The PDK used here is IHP SG13G2 with a modified .lib file: the timing, capacitance and power values were changed, while the .lef, .gds and wire RC files are unchanged. All results below are for the modified .lib, and differ from what the original PDK gives.

`config.mk`:
```
export PLATFORM = ihp-sg13g2
export DESIGN_NAME = wait_state_memory
export DESIGN_NICKNAME = d
export VERILOG_FILES = /design/src/rtl/mem_pkg.sv /design/src/rtl/mem_array.sv /design/src/rtl/wait_state_memory.sv
export SDC_FILE = /design/constraint.sdc
export NUM_CORES = 2
export LEC_CHECK = 0
export BUFFER_PORTS_ARGS = -buffer_cell sg13g2_buf_4
export CORE_UTILIZATION = 57
export CTS_BUF_LIST = sg13g2_buf_8
export CTS_CLUSTER_SIZE = 7
export DETAILED_ROUTE_END_ITERATION = 10
export LIB_FILES = /design/modified/sg13g2_stdcell_typ_1p20V_25C.lib
export PLACE_DENSITY = 0.8
export REMOVE_ABC_BUFFERS = 1
export SLEW_MARGIN = 5
export SYNTH_ARGS = -nofsm -noshare
export SYNTH_HDL_FRONTEND = slang
export SYNTH_SLANG_ARGS = --single-unit
```
`constraint.sdc`:
```
create_clock -name clk -period 2.31 [get_ports clk]
set_input_delay 0.5775 -clock clk [delete_from_list [all_inputs] [get_ports clk]]
set_output_delay 0.5775 -clock clk [all_outputs]
set_load 0.02 [all_outputs]
```
`src/rtl/mem_pkg.sv`:
```
// Shared types and constants for the wait-state memory.
// Optional range checking is enabled with the MEM_RANGE_CHECK_EN macro.
package mem_pkg;

    typedef enum logic [1:0] {
        IDLE = 2'd0,
        WAIT = 2'd1,
        ACK  = 2'd2
    } state_t;

    // Idle data is all-ones at any width; replicate this bit to build it.
    localparam logic IDLE_FILL = 1'b1;

    localparam int DEFAULT_DATA_W = 16;
    localparam int DEFAULT_ADDR_W = 16;
    localparam int DEFAULT_DEPTH  = 256;

endpackage

```
`src/rtl/mem_array.sv`:
```
// Plain synchronous single-port RAM with registered read and no reset,
// so it maps onto block RAM.
module mem_array #(
    parameter int DATA_W = 16,
    parameter int DEPTH  = 256
) (
    input  logic                     clk,
    input  logic                     we,
    input  logic [$clog2(DEPTH)-1:0] addr,
    input  logic [DATA_W-1:0]        wdata,
    output logic [DATA_W-1:0]        rdata
);

    logic [DATA_W-1:0] mem_q [DEPTH];
    logic [DATA_W-1:0] rdata_q;

    // Read-before-write: a read in the same cycle as a write sees the old word.
    always_ff @(posedge clk) begin
        if (we) begin
            mem_q[addr] <= wdata;
        end
        rdata_q <= mem_q[addr];
    end

    assign rdata = rdata_q;

endmodule

```
`src/rtl/wait_state_memory.sv`:
```
// Clocked MU0 memory: memRq/readNotWrite request, programmable wait states, memAck pulse.
// Define MEM_RANGE_CHECK_EN to add memErr and block accesses at addr >= DEPTH.
module wait_state_memory
    import mem_pkg::*;
#(
    parameter int                DATA_W      = DEFAULT_DATA_W,
    parameter int                ADDR_W      = DEFAULT_ADDR_W,
    parameter int                DEPTH       = DEFAULT_DEPTH,
    parameter int                WAIT_CYCLES = 1,
    parameter logic [DATA_W-1:0] IDLE_VALUE  = {DATA_W{IDLE_FILL}}
) (
    input  logic              clk,
    input  logic              reset,
    input  logic              memRq,
    input  logic              readNotWrite,
    input  logic [ADDR_W-1:0] addr,
    input  logic [DATA_W-1:0] dataIn,
    output logic [DATA_W-1:0] dataOut,
    output logic              memAck,
    output logic              memBusy
`ifdef MEM_RANGE_CHECK_EN
    ,
    output logic              memErr
`endif
);

    localparam int IDX_W = $clog2(DEPTH);
    localparam int CNT_W = (WAIT_CYCLES > 1) ? $clog2(WAIT_CYCLES + 1) : 1;

    state_t            state_q, state_d;
    logic [CNT_W-1:0]  cnt_q, cnt_d;
    logic [IDX_W-1:0]  addr_q, addr_d;
    logic [DATA_W-1:0] wdata_q, wdata_d;
    logic [DATA_W-1:0] rd_q, rd_d;
    logic              rnw_q, rnw_d;
    logic              err_q, err_d;

    logic              addr_oob;
    logic              unused_addr_bits;
    logic              ram_we;
    logic [IDX_W-1:0]  ram_addr;
    logic [DATA_W-1:0] ram_rdata;
    logic [DATA_W-1:0] ack_rdata;

    // Only the low IDX_W address bits index the RAM; the rest alias or feed the range check.
    assign unused_addr_bits = ^addr;

`ifdef MEM_RANGE_CHECK_EN
    assign addr_oob = ({1'b0, addr} >= (ADDR_W + 1)'(DEPTH));
`else
    assign addr_oob = 1'b0;
`endif

    always_comb begin
        state_d = state_q;
        cnt_d   = cnt_q;
        addr_d  = addr_q;
        wdata_d = wdata_q;
        rnw_d   = rnw_q;
        err_d   = err_q;
        rd_d    = rd_q;
        case (state_q)
            IDLE: begin
                if (memRq) begin
                    addr_d  = addr[IDX_W-1:0];
                    wdata_d = dataIn;
                    rnw_d   = readNotWrite;
                    err_d   = addr_oob;
                    cnt_d   = CNT_W'(WAIT_CYCLES);
                    state_d = (WAIT_CYCLES == 0) ? ACK : WAIT;
                end
            end
            WAIT: begin
                if (!memRq) begin
                    state_d = IDLE;
                end else if (cnt_q == CNT_W'(1)) begin
                    state_d = ACK;
                end else begin
                    cnt_d = cnt_q - CNT_W'(1);
                end
            end
            ACK: begin
                state_d = IDLE;
                if (rnw_q) begin
                    rd_d = ack_rdata;
                end
            end
            default: state_d = IDLE;
        endcase
    end

    always_ff @(posedge clk or posedge reset) begin
        if (reset) begin
            state_q <= IDLE;
            cnt_q   <= '0;
            addr_q  <= '0;
            wdata_q <= '0;
            rnw_q   <= 1'b1;
            err_q   <= 1'b0;
            rd_q    <= IDLE_VALUE;
        end else begin
            state_q <= state_d;
            cnt_q   <= cnt_d;
            addr_q  <= addr_d;
            wdata_q <= wdata_d;
            rnw_q   <= rnw_d;
            err_q   <= err_d;
            rd_q    <= rd_d;
        end
    end

    // The RAM read must land on the edge that enters ACK: with zero wait states that
    // edge is the capture edge itself, so IDLE presents the live address.
    assign ram_addr  = (state_q == IDLE) ? addr[IDX_W-1:0] : addr_q;
    assign ram_we    = (state_q == ACK) && !rnw_q && !err_q;
    assign ack_rdata = err_q ? IDLE_VALUE : ram_rdata;

    mem_array #(
        .DATA_W (DATA_W),
        .DEPTH  (DEPTH)
    ) u_mem_array (
        .clk   (clk),
        .we    (ram_we),
        .addr  (ram_addr),
        .wdata (wdata_q),
        .rdata (ram_rdata)
    );

    always_comb begin
        dataOut = rd_q;
        if (!memRq) begin
            dataOut = IDLE_VALUE;
        end else if ((state_q == ACK) && rnw_q) begin
            dataOut = ack_rdata;
        end
    end

    assign memAck  = (state_q == ACK);
    assign memBusy = (state_q != IDLE);
`ifdef MEM_RANGE_CHECK_EN
    assign memErr  = (state_q == ACK) && err_q;
`endif

endmodule
```
`ihp-sg13g2_excerpts/config.mk`:
```
# Excerpt of ihp-sg13g2/config.mk
# A value set with ?= is a default, which the design's own settings replace.
export DONT_USE_CELLS += \
sg13g2_lgcp_1 \
sg13g2_sighold \
sg13g2_slgcp_1 \
sg13g2_dfrbp_2
export CORE_MARGIN ?= 17.5
export PLACE_DENSITY ?= 0.65
export MIN_ROUTING_LAYER    ?= Metal2
export MAX_ROUTING_LAYER    ?= Metal5
```
`ihp-sg13g2_excerpts/tech.lef`:
```
# Excerpt of ihp-sg13g2/lef/sg13g2_tech.lef
LAYER Metal1
  TYPE ROUTING ;
  DIRECTION HORIZONTAL ;
  PITCH 0.42 ;
  WIDTH 0.16 ;
END Metal1
LAYER Metal2
  TYPE ROUTING ;
  DIRECTION VERTICAL ;
  PITCH 0.48 ;
  WIDTH 0.20 ;
END Metal2
LAYER Metal3
  TYPE ROUTING ;
  DIRECTION HORIZONTAL ;
  PITCH 0.42 ;
  WIDTH 0.20 ;
END Metal3
LAYER Metal4
  TYPE ROUTING ;
  DIRECTION VERTICAL ;
  PITCH 0.48 ;
  WIDTH 0.20 ;
END Metal4
LAYER Metal5
  TYPE ROUTING ;
  DIRECTION HORIZONTAL ;
  PITCH 0.42 ;
  WIDTH 0.20 ;
END Metal5
# Excerpt of ihp-sg13g2/lef/sg13g2_stdcell.lef
SITE CoreSite
  CLASS CORE ;
  SIZE 0.48 BY 3.78 ;
END CoreSite
```
`ihp-sg13g2_excerpts/setRC.tcl`:
```
# Excerpt of ihp-sg13g2/setRC.tcl
# Resistance in kohm and capacitance in pF, per um of wire. Final timing uses extracted values instead.
set_layer_rc -layer Metal2 -resistance 2.53519E-03 -capacitance 1.69121E-04
set_layer_rc -layer Metal3 -resistance 1.54329E-03 -capacitance 1.82832E-04
set_layer_rc -layer Metal4 -resistance 6.31424E-04 -capacitance 1.66454E-04
set_layer_rc -layer Metal5 -resistance 6.84051E-04 -capacitance 8.57431E-05
set_wire_rc -signal -resistance 2.07259E-03 -capacitance 1.73072E-04
set_wire_rc -clock -resistance 2.48603E-03 -capacitance 1.44812E-04
```
`ihp-sg13g2_excerpts/modified/cells.lib`:
```
/* modified .lib: these are not the original PDK's values */
/* Excerpt of the modified library that the flow read. Cells: for some kinds of gate, the type with
   the most instances after synthesis. It also covers part of the worst setup path after synthesis.
   Delay tables are given for some arcs of that path, cut to the rows and columns near its slews and
   loads. Where several tables fit an arc's edges, the slowest sets its delay; tables that set no
   delay on this path are left out. The other tables are samples, cut to their first index points.
   Everything else is left out. */
/* /design/modified/sg13g2_stdcell_typ_1p20V_25C.lib (modified) */
library (sg13g2_stdcell_typ_1p20V_25C) {
  delay_model : table_lookup;
  capacitive_load_unit (1,pf);
  leakage_power_unit : "1pW";
  time_unit : "1ns";
  voltage_unit : "1V";
  nom_voltage : 1.2;
  power_lut_template (POWER_7x7ds1) {
    variable_1 : input_transition_time;
    variable_2 : total_output_net_capacitance;
  }
  lu_table_template (TIMING_DELAY_7x7ds1) {
    variable_1 : input_net_transition;
    variable_2 : total_output_net_capacitance;
  }
  power_lut_template (passive_POWER_7x1ds1) {
    variable_1 : input_transition_time;
  }
  cell (sg13g2_a21o_1) {
    area : 12.7008;
    pin (X) {
      direction : "output";
      function : "((A1*A2)+B1)";
      max_capacitance : 0.3;
      timing () {
        related_pin : "B1";
        timing_sense : positive_unate;
        timing_type : combinational;
        when : "(A1 * !A2)";
        cell_fall (TIMING_DELAY_7x7ds1) {
          index_1 ("0.0186, 0.0966, 0.174");
          index_2 ("0.001, 0.0234, 0.039");
          values ( \
            "0.144224, 0.247605, 0.305122", \
            "0.19608, 0.300056, 0.358082", \
            "0.233853, 0.340259, 0.398594" \
          );
        }
      }
    }
    pin (A1) {
      direction : "input";
      capacitance : 0.0026904;
    }
    pin (A2) {
      direction : "input";
      capacitance : 0.00277927;
    }
    pin (B1) {
      direction : "input";
      capacitance : 0.00260531;
    }
  }
  cell (sg13g2_a22oi_1) {
    area : 10.8486;
    cell_leakage_power : 105.537;
    pin (Y) {
      direction : "output";
      function : "!((A1*A2)+(B1*B2))";
      max_capacitance : 0.3;
      timing () {
        related_pin : "B2";
        timing_sense : negative_unate;
        timing_type : combinational;
        when : "(A1 * !A2)";
        cell_rise (TIMING_DELAY_7x7ds1) {
          index_1 ("0.0186, 0.0966, 0.174");
          index_2 ("0.001, 0.0234, 0.039");
          values ( \
            "0.0782029, 0.290067, 0.434141", \
            "0.122749, 0.346645, 0.491277", \
            "0.15104, 0.40059, 0.546674" \
          );
        }
      }
      internal_power () {
        related_pin : "B2";
        rise_power (POWER_7x7ds1) {
          index_1 ("0.0186, 0.0966");
          index_2 ("0.001, 0.0234");
          values ( \
            "0.00349304, 0.00382288", \
            "0.00313559, 0.00351766" \
          );
        }
      }
    }
    pin (A1) {
      direction : "input";
      capacitance : 0.00307257;
    }
    pin (A2) {
      direction : "input";
      capacitance : 0.00306473;
    }
    pin (B1) {
      direction : "input";
      capacitance : 0.00300749;
    }
    pin (B2) {
      direction : "input";
      capacitance : 0.00298524;
    }
  }
  cell (sg13g2_and2_1) {
    area : 9.072;
    cell_leakage_power : 64.6767;
    pin (X) {
      direction : "output";
      function : "(A*B)";
      max_capacitance : 0.3;
      timing () {
        related_pin : "A";
        timing_sense : positive_unate;
        timing_type : combinational;
        cell_rise (TIMING_DELAY_7x7ds1) {
          index_1 ("0.0186, 0.0966");
          index_2 ("0.001, 0.0234, 0.039");
          values ( \
            "0.0702754, 0.143187, 0.189512", \
            "0.104396, 0.17834, 0.224584" \
          );
        }
      }
    }
    pin (A) {
      direction : "input";
      capacitance : 0.00249171;
    }
    pin (B) {
      direction : "input";
      capacitance : 0.0024854;
    }
  }
  cell (sg13g2_buf_16) {
    area : 45.36;
    pin (X) {
      direction : "output";
      function : "A";
      max_capacitance : 4.8;
      timing () {
        related_pin : "A";
        timing_sense : positive_unate;
        timing_type : combinational;
        cell_fall (TIMING_DELAY_7x7ds1) {
          index_1 ("0.0186, 0.0966, 0.174");
          index_2 ("0.001, 0.3744");
          values ( \
            "0.0599668, 0.123082", \
            "0.0951491, 0.159494", \
            "0.118509, 0.184793" \
          );
        }
      }
    }
    pin (A) {
      direction : "input";
      capacitance : 0.0160269;
    }
  }
  cell (sg13g2_buf_4) {
    area : 14.5152;
    cell_leakage_power : 175.424;
    pin (X) {
      direction : "output";
      function : "A";
      max_capacitance : 1.2;
    }
    pin (A) {
      direction : "input";
      capacitance : 0.00348002;
    }
  }
  cell (sg13g2_buf_8) {
    area : 23.5872;
    pin (X) {
      direction : "output";
      function : "A";
      max_capacitance : 2.4;
      timing () {
        related_pin : "A";
        timing_sense : positive_unate;
        timing_type : combinational;
        cell_fall (TIMING_DELAY_7x7ds1) {
          index_1 ("0.0186, 0.0966");
          index_2 ("0.001, 0.1872");
          values ( \
            "0.0598888, 0.122155", \
            "0.0951881, 0.158603" \
          );
        }
      }
    }
    pin (A) {
      direction : "input";
      capacitance : 0.00805183;
    }
  }
  cell (sg13g2_dfrbpq_1) {
    area : 48.9888;
    cell_leakage_power : 413.518;
    pin (Q) {
      direction : "output";
      function : "IQ";
      max_capacitance : 0.3;
      timing () {
        related_pin : "CLK";
        timing_sense : non_unate;
        timing_type : rising_edge;
        cell_rise (TIMING_DELAY_7x7ds1) {
          index_1 ("0.0186, 0.0966");
          index_2 ("0.001, 0.0234, 0.039");
          values ( \
            "0.159438, 0.225987, 0.270169", \
            "0.197761, 0.264896, 0.309197" \
          );
        }
      }
    }
    pin (CLK) {
      direction : "input";
      capacitance : 0.00249271;
      internal_power () {
        rise_power (passive_POWER_7x1ds1) {
          index_1 ("0.0186, 0.0966, 0.174");
          values ( \
            "0.0128143, 0.0123662, 0.0123968" \
          );
        }
      }
    }
    pin (D) {
      direction : "input";
      capacitance : 0.00127766;
    }
    pin (RESET_B) {
      direction : "input";
      capacitance : 0.00457799;
    }
    ff (IQ,IQN) {
      clear : "RESET_B'";
      clocked_on : "CLK";
      next_state : "D";
    }
  }
  cell (sg13g2_inv_1) {
    area : 5.4432;
    cell_leakage_power : 32.7617;
    pin (Y) {
      direction : "output";
      function : "!(A)";
      max_capacitance : 0.3;
      timing () {
        related_pin : "A";
        timing_sense : negative_unate;
        timing_type : combinational;
        cell_rise (TIMING_DELAY_7x7ds1) {
          index_1 ("0.0186, 0.0966, 0.174");
          index_2 ("0.001, 0.0234, 0.039");
          values ( \
            "0.0296132, 0.122252, 0.184517", \
            "0.0573601, 0.183426, 0.248172", \
            "0.0712214, 0.231883, 0.304181" \
          );
        }
      }
    }
    pin (A) {
      direction : "input";
      capacitance : 0.0026954;
    }
  }
  cell (sg13g2_mux2_1) {
    area : 18.144;
    cell_leakage_power : 98.5356;
    pin (X) {
      direction : "output";
      function : "(!S*A0)+(S*A1)";
      max_capacitance : 0.3;
      timing () {
        related_pin : "A0";
        timing_sense : positive_unate;
        timing_type : combinational;
        cell_rise (TIMING_DELAY_7x7ds1) {
          index_1 ("0.0186, 0.0966");
          index_2 ("0.001, 0.0234");
          values ( \
            "0.0754296, 0.142855", \
            "0.109336, 0.177079" \
          );
        }
      }
      internal_power () {
        related_pin : "S";
        rise_power (POWER_7x7ds1) {
          index_1 ("0.0186, 0.0966");
          index_2 ("0.001, 0.0234");
          values ( \
            "0.00907677, 0.00945737", \
            "0.00898543, 0.00934673" \
          );
        }
      }
    }
    pin (A0) {
      direction : "input";
      capacitance : 0.00241908;
    }
    pin (A1) {
      direction : "input";
      capacitance : 0.00250961;
    }
    pin (S) {
      direction : "input";
      capacitance : 0.00439377;
    }
  }
  cell (sg13g2_nand2_1) {
    area : 7.2576;
    cell_leakage_power : 62.5591;
    pin (Y) {
      direction : "output";
      function : "!(A*B)";
      max_capacitance : 0.3;
    }
    pin (A) {
      direction : "input";
      capacitance : 0.00227988;
    }
    pin (B) {
      direction : "input";
      capacitance : 0.00235271;
    }
  }
  cell (sg13g2_nand4_1) {
    area : 10.8864;
    pin (Y) {
      direction : "output";
      function : "!(A*B*C*D)";
      max_capacitance : 0.3;
      timing () {
        related_pin : "C";
        timing_sense : negative_unate;
        timing_type : combinational;
        cell_fall (TIMING_DELAY_7x7ds1) {
          index_1 ("0.0186, 0.0966, 0.174");
          index_2 ("0.001, 0.0234");
          values ( \
            "0.0879006, 0.285397", \
            "0.116372, 0.318683", \
            "0.136267, 0.347619" \
          );
        }
      }
    }
    pin (A) {
      direction : "input";
      capacitance : 0.00226811;
    }
    pin (B) {
      direction : "input";
      capacitance : 0.00237817;
    }
    pin (C) {
      direction : "input";
      capacitance : 0.00239297;
    }
    pin (D) {
      direction : "input";
      capacitance : 0.00236948;
    }
  }
  cell (sg13g2_nor2_1) {
    area : 7.2576;
    cell_leakage_power : 54.7295;
    pin (Y) {
      direction : "output";
      function : "!(A+B)";
      max_capacitance : 0.3;
    }
    pin (A) {
      direction : "input";
      capacitance : 0.00228051;
    }
    pin (B) {
      direction : "input";
      capacitance : 0.00218929;
    }
  }
  cell (sg13g2_nor4_1) {
    area : 10.8864;
    pin (Y) {
      direction : "output";
      function : "!(A+B+C+D)";
      max_capacitance : 0.3;
      timing () {
        related_pin : "B";
        timing_sense : negative_unate;
        timing_type : combinational;
        cell_fall (TIMING_DELAY_7x7ds1) {
          index_1 ("0.0186, 0.0966");
          index_2 ("0.001, 0.0234");
          values ( \
            "0.0332334, 0.0916557", \
            "0.069149, 0.143848" \
          );
        }
      }
    }
    pin (A) {
      direction : "input";
      capacitance : 0.00224006;
    }
    pin (B) {
      direction : "input";
      capacitance : 0.00225225;
    }
    pin (C) {
      direction : "input";
      capacitance : 0.00222925;
    }
    pin (D) {
      direction : "input";
      capacitance : 0.00212444;
    }
  }
  cell (sg13g2_o21ai_1) {
    area : 9.072;
    cell_leakage_power : 70.9184;
    pin (Y) {
      direction : "output";
      function : "!((A1+A2)*B1)";
      max_capacitance : 0.3;
      timing () {
        related_pin : "A1";
        timing_sense : negative_unate;
        timing_type : combinational;
        cell_rise (TIMING_DELAY_7x7ds1) {
          index_1 ("0.0186, 0.0966, 0.174");
          index_2 ("0.001, 0.0234, 0.039");
          values ( \
            "0.111625, 0.373457, 0.552743", \
            "0.159232, 0.427573, 0.607332", \
            "0.190186, 0.473888, 0.654304" \
          );
        }
      }
    }
    pin (A1) {
      direction : "input";
      capacitance : 0.00252866;
    }
    pin (A2) {
      direction : "input";
      capacitance : 0.00250545;
    }
    pin (B1) {
      direction : "input";
      capacitance : 0.00240722;
    }
  }
  cell (sg13g2_or4_1) {
    area : 14.5152;
    cell_leakage_power : 68.26;
    pin (X) {
      direction : "output";
      function : "(A+B+C+D)";
      max_capacitance : 0.3;
      timing () {
        related_pin : "A";
        timing_sense : positive_unate;
        timing_type : combinational;
        cell_fall (TIMING_DELAY_7x7ds1) {
          index_1 ("0.0186, 0.0966");
          index_2 ("0.001, 0.0234");
          values ( \
            "0.204958, 0.300621", \
            "0.233761, 0.329402" \
          );
        }
      }
    }
    pin (A) {
      direction : "input";
      capacitance : 0.00232906;
    }
    pin (B) {
      direction : "input";
      capacitance : 0.00224744;
    }
    pin (C) {
      direction : "input";
      capacitance : 0.00221795;
    }
    pin (D) {
      direction : "input";
      capacitance : 0.00214406;
    }
  }
  cell (sg13g2_tiehi) {
    area : 7.2576;
    cell_leakage_power : 21.4845;
    pin (L_HI) {
      direction : "output";
      function : "1";
    }
  }
}
```
# results with the modified .lib
==> Word-level counts from Yosys, hierarchy flattened <==
Memory sizes are Yosys's and may differ from the RTL's. A register that Yosys moved wholly into a read port is not among the register bits.
Index checks and enable logic that the tools add are counted.
{ "op_classes": {"add_sub_neg": 1, "n_mul": 0, "div": 0, "n_lt_le_gt_ge": 0, "n_eq_ne": 5, "n_shift": 0, "n_mux": 13, "bitwise": 0, "reduce_logical": 10} }
{ "op_table": {"columns": ["cell", "n"], "rows": [
  ["two-way mux 16 bit", 2],
  ["two-way mux 8 bit", 1],
  ["two-way mux 2 bit", 3],
  ["AND reduction 2 bit", 3],
  ["two-way mux 1 bit", 5],
  ["inequality test 2 bit, second input constant", 2],
  ["one-hot mux 2 bit (2 select lines)", 1],
  ["nonzero test 2 bit", 2],
  ["inequality test 3 bit, second input constant", 1],
  ["AND reduction 3 bit", 1],
  ["equality test 2 x 1 -> 1 bit, second input constant", 1],
  ["equality test 2 bit, second input constant", 1],
  ["logical AND 1 bit", 2],
  ["logical NOT 2 bit", 1],
  ["one-hot mux 1 bit (2 select lines)", 1],
  ["logical NOT 1 bit", 1],
  ["subtractor 1 bit, second input constant", 1]
]} }
{ "word_totals": {"reg_bits": 44, "latchBits": 0, "ramBits": 4096, "romBits": 0, "input_bits": 36, "memories": 1} }
{ "memory_table": {"columns": ["name", "depth", "word_bits", "rd", "rd_clocked_by_memory_dff", "write_ports", "line", "source"], "rows": [
  ["u_mem_array.mem_q", 256, 16, 1, 1, 1, "mem_array.sv:14", "logic [DATA_W-1:0] mem_q [DEPTH];"]
]} }

==> Logic depth before layout (Yosys ltp) <==
{ "depth": {"depth_word": 4, "depth_mapped": 17, "ltp_nobuf": 9} }

==> By module <==
From an unflattened synthesis, not the netlist that was laid out.
{ "hier_totals": {"hier_cells": 12050, "area_unflattened_um2": 352400.6} }
{ "by_module_without_submodules": {"columns": ["module", "instances", "cells_per_inst", "area_each_um2"], "rows": [
  ["mem_array", 1, 11878, 348583.1],
  ["wait_state_memory", 1, 172, 3817.5]
]} }

==> Worst setup path before layout <==
Ideal clock, no wire load.
{ "synth_timing": {"kind": "input port to flip-flop", "start": "in addr[1]", "end": "reg u_mem_array.rdata_q[14], in the netlist u_mem_array.rdata[14], read port of u_mem_array.mem_q", "t_arrival_ps": 2120, "required_ps": 2182, "path_slack_ps": 62, "path_stages": 13, "path_buffers": 5, "cell_sequence": "buf_2 nor4_1 a21o_1 buf_8 buf_16 buf_16 buf_16 a22oi_1 a21oi_1 or4_1 a22oi_1 nand4_1 or4_1"} }
{ "synth_between": {"elab_chain_cells": 1} }
{ "synth_rtl": {"columns": ["element", "line", "source"], "rows": [
  ["from (decl)", "wait_state_memory.sv:16", "input logic [ADDR_W-1:0] addr,"],
  ["two-way mux 8 bit", "wait_state_memory.sv:114", "assign ram_addr = (state_q == IDLE) ? addr[IDX_W-1:0] : addr_q;"],
  ["to (decl)", "mem_array.sv:15", "logic [DATA_W-1:0] rdata_q;"]
]} }
No other way between the ends.
A chain may end at the register's enable or synchronous reset.

==> Worst setup path in the final report <==
{ "layout_timing": {"start": "reg state_q[0]", "end": "reg u_mem_array.rdata_q[11], in the netlist u_mem_array.rdata[11], read port of u_mem_array.mem_q"} }
{ "layout_between": {"elab_chain_cells": 2} }
{ "layout_rtl": {"columns": ["element", "line", "source"], "rows": [
  ["from (decl)", "wait_state_memory.sv:30", "state_t state_q, state_d;"],
  ["from (signal assigned)", "wait_state_memory.sv:102", "state_q <= state_d;"],
  ["logical NOT 2 bit", "wait_state_memory.sv:114", null],
  ["two-way mux 8 bit", "wait_state_memory.sv:114", null]
]} }
No other way between the ends.

==> The excerpt's cells in the synthesized netlist <==
{ "synth_cell_usage": {"columns": ["cell_type", "n", "area_um2"], "rows": [
  ["dfrbpq_1", 4156, 203597.5],
  ["mux2_1", 4123, 74807.7],
  ["a22oi_1", 2091, 22684.4],
  ["buf_4", 529, 7678.5],
  ["nor2_1", 429, 3113.5],
  ["buf_8", 241, 5684.5],
  ["nor4_1", 155, 1687.4],
  ["or4_1", 92, 1335.4],
  ["nand2_1", 56, 406.4],
  ["buf_16", 32, 1451.5],
  ["o21ai_1", 19, 172.4],
  ["nand4_1", 13, 141.5],
  ["a21o_1", 11, 139.7],
  ["and2_1", 8, 72.6],
  ["inv_1", 7, 38.1],
  ["tiehi", 1, 7.3],
  ["other types (13)", 2057, 18472.4],
  ["total", 14020, 341490.8]
]} }

==> Worst setup path after synthesis, arc by arc <==
Ideal clock, no wire load.
{ "synth_path_start": {"kind": "input port to flip-flop", "input_arrival_ns": 0.5775} }
{ "synth_path_arcs": {"columns": ["cell_type", "pins", "edge_in_out", "input_slew_ns", "output_load_pF", "arc_delay_ns", "t_out_ns"], "rows": [
  ["buf_2", "A->X", "rise->rise", 0.0000, 0.0112, 0.0596, 0.6371],
  ["nor4_1", "B->Y", "rise->fall", 0.0324, 0.0025, 0.0438, 0.6809],
  ["a21o_1", "B1->X", "fall->fall", 0.0330, 0.0079, 0.1858, 0.8666],
  ["buf_8", "A->X", "fall->fall", 0.0669, 0.0552, 0.1001, 0.9667],
  ["buf_16", "A->X", "fall->fall", 0.0355, 0.0946, 0.0835, 1.0502],
  ["buf_16", "A->X", "fall->fall", 0.0322, 0.0549, 0.0753, 1.1254],
  ["buf_16", "A->X", "fall->fall", 0.0253, 0.0350, 0.0687, 1.1942],
  ["a22oi_1", "A2->Y", "fall->rise", 0.0216, 0.0031, 0.1194, 1.3136],
  ["a21oi_1", "A2->Y", "rise->fall", 0.1073, 0.0023, 0.1301, 1.4437],
  ["or4_1", "A->X", "fall->fall", 0.0798, 0.0029, 0.2358, 1.6794],
  ["a22oi_1", "B2->Y", "fall->rise", 0.0462, 0.0025, 0.1082, 1.7876],
  ["nand4_1", "C->Y", "rise->fall", 0.1001, 0.0022, 0.1279, 1.9155],
  ["or4_1", "C->X", "fall->fall", 0.0762, 0.0013, 0.2049, 2.1204]
]} }
{ "synth_capture": {"t_arrival_ns": 2.1204, "required_ns": 2.1824, "path_slack_ns": 0.0620} }

# results with the modified .lib
==> metrics.csv <==
stage,metric,value,unit
power_and_ir_drop,Leak Pwr,6640,nW
hold_path,hold depth,2,
clock_network,clock slew at reported path FFs,0.03,ns
drt,Post-Route WL,809000,µm
drt,Pre-antenna DRT Iters,8,
floorplanning,Die Y,809,µm
final_layout,Finished Core Util,70.4,%
outcome,failing checks,"max-fanout violations, negative setup slack",
timing,worst relative slew slack,74.3,%
floorplanning,Top Ports,54,
final_layout,fraction of layout cells with a size suffix above 1,16.7,%
clock_network,Clock Latency Late Sink,0.60,ns
clock_network,CTS sink cnt,4156,
final_layout,fin nets,21100,
global_route,pin count of the biggest net entering global routing,17,
critical_path,worst r2r src,state_q[0]$_DFFE_PP0P_,
timing,setup ws final,-0.533,ns
timing,Hold WS,0.216,ns
global_route,grt total ovfl,0,
critical_path,flop-to-flop setup slack,-0.53,ns
synthesis,#FFs+latches synth,4156,
synthesis,Mapped Cells,14000,
synthesis,synthesized area,342000,µm²
timing,setup TNS,-10.86,ns
critical_path,Worst Setup Path Type,reg -> reg,
critical_path,critical path arrival,3.27,ns
drt,Starting DRT DRC Count,10700,
timing,worst slew pin tran,0.645,ns
floorplanning,# Taps,0,
hold_path,WHS Endpoint,addr_q[7]$_DFFE_PP0P_,
drt,vias per inst,6.49,
synthesis,Synth warnings,1,
final_layout,final instance area,420000,µm²
floorplanning,num rows,204,
global_route,initial antenna violation count,15,
power_and_ir_drop,Pwr Density,410,nW/µm²
drt,post-route ant nets,0,
clock_network,clock root buffer master,buf_8,
final_layout,Layout area overhead,23.0,%
global_route,vias in the first global route,139000,
critical_path,Worst Path Max Fanout,8,
critical_path,Critical Path Start,state_q[0]$_DFFE_PP0P_,
timing,final hold viol count,0,
critical_path,Critical Path Start Type,flop,
drt,via count,137000,
critical_path,Worst EP required,2.74,ns
timing,"Slew Viols, Final",0,
floorplanning,die area,655000,µm²
clock_network,CTS tree,built,
synthesis,post-synthesis sequential area ratio,59.6,%
timing,"Min Clock Period, post-route",2.84,ns
floorplanning,die span in x,809,µm
floorplanning,initial cell density of the core,57.2,%
timing,max-fanout violation count,5,
critical_path,worst-case reg-to-reg path depth,16,
placement,GPL Wtd Cong,0.500,
timing,achievable clock frequency,0.352,GHz
hold_path,HP Class,in -> reg,
timing,Setup-failing EPs final,33,
global_route,gr usage total,15.3,%
placement,Post-DP Area,393000,µm²
clock_network,H-Tree Depth,7,
synthesis,number of library cell types mapped by synthesis,29,
clock_network,total CTS buffers,792,
global_route,first-pass GRT wire length,1150000,µm
critical_path,FF-to-FF End,u_mem_array.rdata[11]$_DFF_P_,
clock_network,clk buf depth,5,
drt,Remaining DRCs,0,
placement,DP Wirelength,611000,µm
timing,RSZ-0062 raised after global routing,yes,
drt,Routed WL per cell,38.3,µm
timing,Tcrit/Tclk final,123,%
synthesis,syn avg cell area,24.4,µm²
hold_path,hold_sp,addr[7],
floorplanning,Core Area,597000,µm²
power_and_ir_drop,VDD IR-drop max,0.0140,V
flow_run,Max-cap violations,0,
placement,Port Buffer Count,45,
outcome,status,"finished, violations left",
timing,clk_skew,0.0309,ns
critical_path,Critical Path End Type,flop,
==> cell usage in the layout (no fill, tap or decap), types with 7 or more instances in the layout <==
| master | instances |
|---|---|
| buf_2 | 890 |
| or4_1 | 92 |
| buf_8 | 1618 |
| buf_1 | 1544 |
| o21ai_1 | 19 |
| mux2_1 | 4120 |
| nand3_1 | 23 |
| nand3b_1 | 11 |
| buf_16 | 69 |
| dlygate4sd3_1 | 21 |
| nor4_2 | 112 |
| a22oi_1 | 2091 |
| and2_1 | 8 |
| dfrbpq_1 | 4154 |
| buf_4 | 553 |
| a21oi_1 | 895 |
| nor2_1 | 317 |
| nor4_1 | 98 |
| a21oi_2 | 138 |
| nand2_2 | 17 |
| nor2_2 | 113 |
| nand2_1 | 39 |
| a21o_1 | 7 |
| nand4_1 | 13 |
| tiehi | 4112 |
==> state kept, by name, summed over array words and instances, names as in the netlist <==
signal             count
state_q                2
rnw_q                  1
cnt_q                  1
rd_q                  16
addr_q                 8
wdata_q               16
u_mem_array.mem_q   4096
u_mem_array.rdata     16
==> stage by stage <==
step	instances	setup WS, ns	total power, W
2_1_floorplan	16400	-19.45	0.119
3_3_place_gp	20100	-1.26	0.128
3_5_place_dp	20100	-1.41	0.129
4_1_cts	21000	-0.545	0.171
5_1_grt	21100	-0.730	0.176
6_report	21100	-0.533	0.172
==> worst max path at each step <==
| stage | to | slack [ns] | depth (start not counted) |
|---|---|---|---|
| 6_report | u_mem_array.rdata[11]$_DFF_P_ | -0.53 | 16 |
| 5_1_grt | dataOut[11] | -0.73 | 10 |
| 4_1_cts | u_mem_array.rdata[1]$_DFF_P_ | -0.55 | 16 |
| 3_5_place_dp | u_mem_array.rdata[10]$_DFF_P_ | -1.41 | 17 |
| 3_3_place_gp | u_mem_array.rdata[10]$_DFF_P_ | -1.26 | 17 |
| 2_1_floorplan | u_mem_array.mem_q[0][0]$_DFFE_PP_ | -19.45 | 5 |
==> report_power, final <==
group          total (W)  switching [W]  internal [W]
logic             0.0144        0.00976       0.00465
registers          0.115       0.000492         0.114
clock network     0.0431         0.0183        0.0248
total              0.172         0.0286         0.144
==> Yosys cell counts (all sizes together) <==
cell | n | share of area (%)
and4 | 1 | 0.0043
nand3b | 11 | 0.041
a22oi | 2091 | 6.6
nand3 | 23 | 0.061
mux2 | 4123 | 22
a21oi | 1033 | 2.7
buf | 1712 | 6.5
nor2b | 7 | 0.019
a21o | 11 | 0.041
dfrbpq | 4156 | 60
o21ai | 19 | 0.050
and2 | 8 | 0.021
inv | 8 | 0.021
nand2 | 56 | 0.12
nor4 | 210 | 0.84
nor3 | 6 | 0.016
or2 | 3 | 0.0080
tiehi | 1 | 0.0021
nand4 | 13 | 0.041
nand2b | 6 | 0.016
or4 | 92 | 0.39
nor2 | 430 | 0.91
==> metal layers <==
metal   vias up  global-route usage, %  share of wire (%)  wire (µm)
Metal1    65400                      -                  -          -
Metal2    65400                   35.8                 49     395000
Metal3     6061                   24.6                 44     355000
Metal4      124                   1.55                7.1      57200
Metal5        -                 0.0323               0.17       1340
==> cell families after synthesis <==
group                  synth area share [%]
DFF                                    59.6
other                               0.00213
AOI/OAI and AO/OA                      9.48
muxes                                  21.9
and+or+nand+nor                        2.50
buffers and inverters                  6.50
==> worst max-delay path, cell delays in order (launching register included) <==
cell,delay [ns]
dfrbpq_2,0.19
nor2_2,0.08
buf_8,0.09
inv_16,0.04
a21o_1,0.20
buf_8,0.12
buf_16,0.08
buf_16,0.07
buf_8,0.07
buf_8,0.08
a22oi_1,0.22
a21oi_1,0.19
or4_1,0.35
a22oi_1,0.21
buf_2,0.13
a21o_2,0.29
nand4_1,0.22
==> layout make-up <==
| cell class | instances | area (µm²) |
|---|---|---|
| antenna | 4 | 21.8 |
| clock buffer | 837 | 19700 |
| clock inverter | 2 | 21.8 |
| fill | 23800 | 177000 |
| inverter | 8 | 74.4 |
| multi-input combinational | 8143 | 118000 |
| sequential | 4156 | 204000 |
| tie | 4112 | 29800 |
| timing repair buffer | 3858 | 49200 |
==> timing repair <==
action                                   CTS  global route
hold buffers                              16             5
endpoints found under the hold margin     16             5
endpoints found under the setup margin  2193          3447
gates resized for setup                  319           475
setup buffers                            109            99
pin swaps                                208           318
(Power assumes the default switching activity.)
